**config.mk**
```make
export PLATFORM = ihp-sg13g2
export DESIGN_NAME = vga_image_scaler
export DESIGN_NICKNAME = d
export VERILOG_FILES = /design/src/rtl/vga_pkg.sv /design/src/rtl/scale_counter.sv /design/src/rtl/vga_image_scaler.sv
export SDC_FILE = /design/constraint.sdc
export NUM_CORES = 1
export LEC_CHECK = 0
export BUFFER_PORTS_ARGS = -buffer_cell sg13g2_buf_2
export CAP_MARGIN = 10
export CORE_UTILIZATION = 57
export DETAILED_ROUTE_END_ITERATION = 8
export PLACE_DENSITY = 0.82
export SETUP_SLACK_MARGIN = 0.2
export SYNTH_ARGS = -nofsm -noshare
export SYNTH_HDL_FRONTEND = slang
export SYNTH_SLANG_ARGS = --single-unit
export TNS_END_PERCENT = 1
```
**constraint.sdc**
```tcl
create_clock -name clock -period 2.8 [get_ports clock]
set_clock_uncertainty 0.15 [all_clocks]
set_input_delay 0.14 -clock clock [delete_from_list [all_inputs] [get_ports clock]]
set_output_delay 0.14 -clock clock [all_outputs]
set_load 0.1 [all_outputs]
```
**src/rtl/vga_pkg.sv**
```systemverilog
// vga_pkg: shared constants and helpers for the VGA image-fetch path.
//   H_ACTIVE / V_ACTIVE : visible screen size in pixels
//   ZOOM_*              : encoding of the zoom select input
//   clog2               : address-width helper for image sizes
//   zoom_shift          : zoom code -> replication shift (unknown codes act as 1x)
//   rep_last            : last replica index for a given shift, (1<<s)-1
package vga_pkg;

    localparam int H_ACTIVE = 640;
    localparam int V_ACTIVE = 480;

    localparam logic [1:0] ZOOM_1X = 2'd0;
    localparam logic [1:0] ZOOM_2X = 2'd1;
    localparam logic [1:0] ZOOM_4X = 2'd2;

    function automatic int clog2(input int value);
        int r = 0;
        while ((1 << r) < value) r = r + 1;
        return r;
    endfunction

    function automatic logic [1:0] zoom_shift(input logic [1:0] zoom);
        case (zoom)
            ZOOM_2X: return 2'd1;
            ZOOM_4X: return 2'd2;
            default: return 2'd0;
        endcase
    endfunction

    function automatic logic [1:0] rep_last(input logic [1:0] shift);
        case (shift)
            2'd1:    return 2'd1;
            2'd2:    return 2'd3;
            default: return 2'd0;
        endcase
    endfunction

endpackage

```
**src/rtl/scale_counter.sv**
```systemverilog
// scale_counter: replicate-then-advance counter used for nearest-neighbour zoom.
// Each index value is held for (1<<shift) steps, then advances by STEP.
//   clock, reset : pixel clock, asynchronous active-high reset
//   load         : clear replica and index (start of a row / frame)
//   step         : advance one replica position
//   hold         : suppress the index advance when the replica count wraps
//   shift        : replication shift (0 = 1x, 1 = 2x, 2 = 4x)
//   idx          : USE_NEXT=1 -> index after this cycle's update (column use)
//                  USE_NEXT=0 -> index in effect before the update (row use)
module scale_counter
    import vga_pkg::*;
#(
    parameter int IDX_W    = 17,
    parameter int STEP     = 1,
    parameter bit USE_NEXT = 1'b0
) (
    input  logic             clock,
    input  logic             reset,
    input  logic             load,
    input  logic             step,
    input  logic             hold,
    input  logic [1:0]       shift,
    output logic [IDX_W-1:0] idx
);

    logic [1:0]       rep_q, rep_d;
    logic [IDX_W-1:0] idx_q, idx_d;

    always_comb begin
        rep_d = rep_q;
        idx_d = idx_q;
        if (load) begin
            rep_d = '0;
            idx_d = '0;
        end else if (step) begin
            if (rep_q >= rep_last(shift)) begin
                rep_d = '0;
                if (!hold) idx_d = idx_q + IDX_W'(STEP);
            end else begin
                rep_d = rep_q + 2'd1;
            end
        end
        if (USE_NEXT) idx = idx_d;
        else          idx = load ? '0 : idx_q;
    end

    always_ff @(posedge clock or posedge reset) begin
        if (reset) begin
            rep_q <= '0;
            idx_q <= '0;
        end else begin
            rep_q <= rep_d;
            idx_q <= idx_d;
        end
    end

endmodule

```
**src/rtl/vga_image_scaler.sv**
```systemverilog
// vga_image_scaler: image-fetch stage between the VGA timing driver and a
// synchronous image ROM. Generates ROM addresses incrementally (no multiplier)
// for an IMG_W x IMG_H image at (X0,Y0) with 1x/2x/4x replication, and
// outputs BG_COLOR outside the window. Latency from x_in/y_in to color_out is 2.
//   clock, reset   : pixel clock, asynchronous active-high reset
//   zoom           : 0=1x, 1=2x, 2=4x, 3=1x; sampled only at frame start
//   x_in, y_in     : next pixel coordinate from the driver
//   valid_in       : coordinate lies in the active area
//   mem_addr       : registered ROM address
//   mem_q          : ROM data, one cycle after mem_addr
//   color_out      : pixel colour to the driver
//   valid_out      : color_out belongs to an active pixel
module vga_image_scaler
    import vga_pkg::*;
#(
    parameter int IMG_W   = 320,
    parameter int IMG_H   = 240,
    parameter int X0      = 0,
    parameter int Y0      = 0,
    parameter int COORD_W = 10,
    parameter int COLOR_W = 8,
    parameter int ADDR_W  = clog2(IMG_W * IMG_H),
    parameter logic [COLOR_W-1:0] BG_COLOR = '0
) (
    input  logic               clock,
    input  logic               reset,
    input  logic [1:0]         zoom,
    input  logic [COORD_W-1:0] x_in,
    input  logic [COORD_W-1:0] y_in,
    input  logic               valid_in,
    output logic [ADDR_W-1:0]  mem_addr,
    input  logic [COLOR_W-1:0] mem_q,
    output logic [COLOR_W-1:0] color_out,
    output logic               valid_out
);

    localparam int LIM_W = COORD_W + 3;
    localparam logic [ADDR_W-1:0] LAST_BASE = ADDR_W'((IMG_H - 1) * IMG_W);

    logic              frame_start, ok_eff, in_win, at_x0;
    logic [1:0]        zoom_eff, shift;
    logic [LIM_W-1:0]  x_ext, y_ext, x_lim, y_lim, x_end;
    logic              col_load, col_step, row_step, row_hold;
    logic [ADDR_W-1:0] col_addr, row_base;

    logic [1:0]        zoom_q, zoom_d;
    logic              frame_ok_q, frame_ok_d;
    logic [ADDR_W-1:0] mem_addr_q, mem_addr_d;
    logic              in_win_p1_q, in_win_p1_d, vld_p1_q, vld_p1_d;
    logic              in_win_p2_q, in_win_p2_d, vld_p2_q, vld_p2_d;

    always_comb begin
        frame_start = valid_in && (x_in == '0) && (y_in == '0);
        // The frame-start pixel itself already uses the newly latched zoom.
        zoom_eff    = frame_start ? zoom : zoom_q;
        ok_eff      = frame_start || frame_ok_q;
        shift       = zoom_shift(zoom_eff);

        x_ext = LIM_W'(x_in);
        y_ext = LIM_W'(y_in);
        x_lim = LIM_W'(X0) + (LIM_W'(IMG_W) << shift);
        y_lim = LIM_W'(Y0) + (LIM_W'(IMG_H) << shift);
        // A window running off the right of the screen ends its rows at the
        // last visible column, otherwise the row counter would never step.
        x_end = (x_lim > LIM_W'(H_ACTIVE)) ? LIM_W'(H_ACTIVE - 1) : x_lim - LIM_W'(1);

        in_win = valid_in && ok_eff
              && (x_ext >= LIM_W'(X0)) && (x_ext < x_lim)
              && (y_ext >= LIM_W'(Y0)) && (y_ext < y_lim)
              && (y_ext < LIM_W'(V_ACTIVE));
        at_x0  = (x_ext == LIM_W'(X0));

        col_load = frame_start || (in_win && at_x0);
        col_step = in_win && !at_x0;
        row_step = in_win && (x_ext == x_end);
        row_hold = (row_base == LAST_BASE);

        zoom_d     = zoom_eff;
        frame_ok_d = ok_eff;
        mem_addr_d = in_win ? row_base + col_addr : mem_addr_q;

        in_win_p1_d = in_win;
        vld_p1_d    = valid_in;
        in_win_p2_d = in_win_p1_q;
        vld_p2_d    = vld_p1_q;
    end

    scale_counter #(.IDX_W(ADDR_W), .STEP(1), .USE_NEXT(1'b1)) u_col (
        .clock (clock),
        .reset (reset),
        .load  (col_load),
        .step  (col_step),
        .hold  (1'b0),
        .shift (shift),
        .idx   (col_addr)
    );

    scale_counter #(.IDX_W(ADDR_W), .STEP(IMG_W), .USE_NEXT(1'b0)) u_row (
        .clock (clock),
        .reset (reset),
        .load  (frame_start),
        .step  (row_step),
        .hold  (row_hold),
        .shift (shift),
        .idx   (row_base)
    );

    always_ff @(posedge clock or posedge reset) begin
        if (reset) begin
            zoom_q      <= '0;
            frame_ok_q  <= 1'b0;
            mem_addr_q  <= '0;
            in_win_p1_q <= 1'b0;
            vld_p1_q    <= 1'b0;
            in_win_p2_q <= 1'b0;
            vld_p2_q    <= 1'b0;
        end else begin
            zoom_q      <= zoom_d;
            frame_ok_q  <= frame_ok_d;
            // stage 1: address to ROM
            mem_addr_q  <= mem_addr_d;
            in_win_p1_q <= in_win_p1_d;
            vld_p1_q    <= vld_p1_d;
            // stage 2: ROM data arrives, select pixel or background
            in_win_p2_q <= in_win_p2_d;
            vld_p2_q    <= vld_p2_d;
        end
    end

    assign mem_addr  = mem_addr_q;
    assign color_out = in_win_p2_q ? mem_q : BG_COLOR;
    assign valid_out = vld_p2_q;

endmodule

```
==> impl_metrics.py <==
metrics = {
    "timing": {
        "fin_ws_ps": 229.8,
        "min_period_ps": 2570,
        "max_slew.worst_pin.slew_ps": 238.1,
        "rsz0062_at_grt": "yes",
        "slew_headroom": 0.9050,
        "setup_tns_ps": 0,
        "hold_violations": 0,
        "max_freq_ghz": 0.3891,
        "setup_viol": 0,
        "fin_crit_sh": 0.9179,
        "drv_fanout": 0,
        "drv_slew": 0,
    },
    "clock_tree": {
        "clk_latency_ps": 230,
        "clk_pin_slew_ps": 50,
        "root_buffer": "buf_4",
        "cts_buffers": 9,
        "clk_path_buf_depth": 2,
        "cts_sinks": 56,
        "cts_tree": "done",
        "htreeDepth": 3,
    },
    "global_routing": {
        "grt_pass1_vias": 2946,
        "grt_pass1_wl_um": 18320,
        "antenna_found_initial": 0,
        "grt.overflow.total": 0,
        "grt_usage": 0.08273,
        "grt_max_degree": 9,
    },
    "placement": {
        "gp_congestion": 0.5356,
        "hpwl_um": 8991,
        "dp_slack_ps": 21.00,
        "dp_cells": 465,
        "io_buffer_count": 58,
    },
    "logic_synthesis": {
        "syn_avg_cell_area_um2": 15.44,
        "netlist_instances": 392,
        "synth-seq-area-share": 0.4534,
        "synth.distinct_cells": 33,
        "yosysTopAreaCellShare": 0.4534,
        "synthTopCellsByArea": "dfrbpq_1 (45%), nor2_1 (6.7%), xnor2_1 (6.2%), o21ai_1 (4.8%), mux2_1 (3.6%)",
        "ys_seq_elements": 56,
        "yosysTopAreaCell": "dfrbpq_1",
        "ys.warnings.count": 1,
        "netlist_area_um2": 6051,
        "synth_fp_nets": 425,
    },
    "layout": {
        "drive_gt1_frac": 0.1896,
        "final_cells": 501,
        "diodes": 0,
        "syn_to_final_growth_pct": 17.12,
        "final_nets": 536,
    },
    "critical_path": {
        "setup.worst_path.end_class": "flop",
        "start_kind": "flop",
        "crit_type": "reg2reg",
        "cp.arrival_ps": 2520,
        "worstPathRequired_ps": 2750,
        "crit_path_max_fanout": 6,
    },
    "floorplan": {
        "initial_core_util": 0.5994,
        "fp.dieW_um": 138.0,
        "die_y_um": 138.0,
        "row_count": 26,
        "coreArea_um2": 10100,
        "taps": 0,
        "boundaryPins": 59,
        "die-area_um2": 19050,
    },
    "route": {
        "drc": 0,
        "antenna_left": 0,
        "drtIter0Drc": 151,
        "wl_per_cell_um": 23.35,
        "drt-total-wl_um": 11700,
        "vias": 3091,
        "drt_pass1_iterations": 4,
        "vias_per_cell": 6.170,
    },
    "power": {
        "p_per_area_nw_per_um2": 194.1,
        "power_leakage_nw": 226.6,
        "vdd_drop_max_mv": 3.258,
        "total_power_mw": 1.376,
    },
    "job": {
        "drv_cap": 0,
    },
    "worst_hold_path": {
        "holdCritPathClass": "in2reg",
    },
    "status": {
        "status": "finished clean",
    },
}
==> layout make-up <==
class                   instances  area (um2)
multi-input cells             303        3139
repair buffers                115       961.6
fillers                       470        3008
flip-flops and latches         56        2758
clock buffers                   9       130.6
inverters                      18       97.98
==> cell usage in the layout, fill, tap and decap left out, drive strengths merged <==
master	n
buf	123
nor2	56
dfrbpq	56
o21ai	32
nand2	29
xnor2	26
a21oi	24
and2	19
inv	18
mux2	12
xor2	11
nand3	10
nand2b	10
nand4	9
nor3	9
or2	8
a22oi	7
nor2b	7
nor4	7
a221oi	6
or4	5
or3	5
nand3b	4
and3	3
a21o	3
and4	1
dlygate4sd3	1
==> state kept, by name (all words and copies together) (netlist names) <==
register / cells
u_col.rep_q: 2
frame_ok_q: 1
vld_p1_q: 1
u_row.rep_q: 2
u_col.idx_q: 17
zoom_q: 2
in_win_p2_q: 1
in_win_p1_q: 1
mem_addr: 17
u_row.idx_q: 11
valid_out: 1
==> path summary, 6_finish.rpt <==
kind / start / endpoint / slack, ps / cells past startpoint
min in group asynchronous: reset / u_col.idx_q[15] / 50 / 2
max in group asynchronous: reset / u_col.idx_q[13] / 1730 / 5
hold / removal: zoom[0] / zoom_q[0] / 40 / 2
setup reg to reg: zoom_q[1] / mem_addr[16] / 230 / 18
setup / recovery: zoom_q[1] / mem_addr[16] / 230 / 18
hold reg to reg: vld_p1_q / valid_out / 50 / 0
==> layer usage <==
| layer | GRT usage | wire (um) | vias up |
|---|---|---|---|
| Metal3 | 0.1230 | 4818 | 92 |
| Metal5 | 0 | 0 | - |
| Metal1 | - | - | 1606 |
| Metal2 | 0.2182 | 6379 | 1393 |
| Metal4 | 0.002192 | 498 | 0 |
==> report_power, final <==
| group | internal (mW) | switching, mW | total (mW) |
|---|---|---|---|
| clock network | 0.119 | 0.156 | 0.274 |
| logic | 0.0184 | 0.0236 | 0.0420 |
| registers | 1.06 | 0.000186 | 1.06 |
==> synthesized netlist by cell type, drive strengths merged <==
cell type and count:
dfrbpq 56, nor2 56, o21ai 32, nand2 29
xnor2 26, a21oi 24, and2 19, inv 18
buf 15, mux2 12, xor2 11, nand2b 10
nand3 10, nand4 9, nor3 9, or2 8
a22oi 7, nor2b 7, nor4 7, a221oi 6
or3 5, or4 5, nand3b 4, a21o 3
and3 3, and4 1
==> per-stage QoR <==
stage	hold slack, ps	utilization	instance area, um2
finish	38.62	0.7020	7087
global route	19.31	0.7020	7087
floorplan	22.23	-	6051
CTS	13.17	0.6853	6918
detailed placement	36.41	0.6612	6675
global placement	34.28	0.6612	6675
==> kinds of logic after synthesis <==
family	synth area share
buffers and inverters	0.03598
XOR/XNOR	0.08876
AO/OA/AOI/OAI	0.1184
flip-flops	0.4534
multiplexers	0.03598
AND/OR/NAND/NOR	0.2675
==> timing repair <==
action                                  CTS  global route
hold buffers                              1             0
endpoints found under the setup margin    2             4
gates resized for setup                   3            16
pin swaps                                 5            12
setup buffers                            10            16
gates cloned                              0             0
endpoints found under the hold margin     1             0
==> critical path: stages (launching register included) <==
cell      delay (ps)
dfrbpq_2         220
nor2b_2          100
a22oi_1          170
nand3_1          130
buf_4            110
or4_1            160
a22oi_1          130
a221oi_1         130
or3_2            190
a21o_2           150
a22oi_1           80
or3_1            130
buf_1             80
nand2_1           70
nand2_2           60
a221oi_1         110
buf_1            110
o21ai_1           50
nand4_1          120
(Power assumes the default switching activity.)
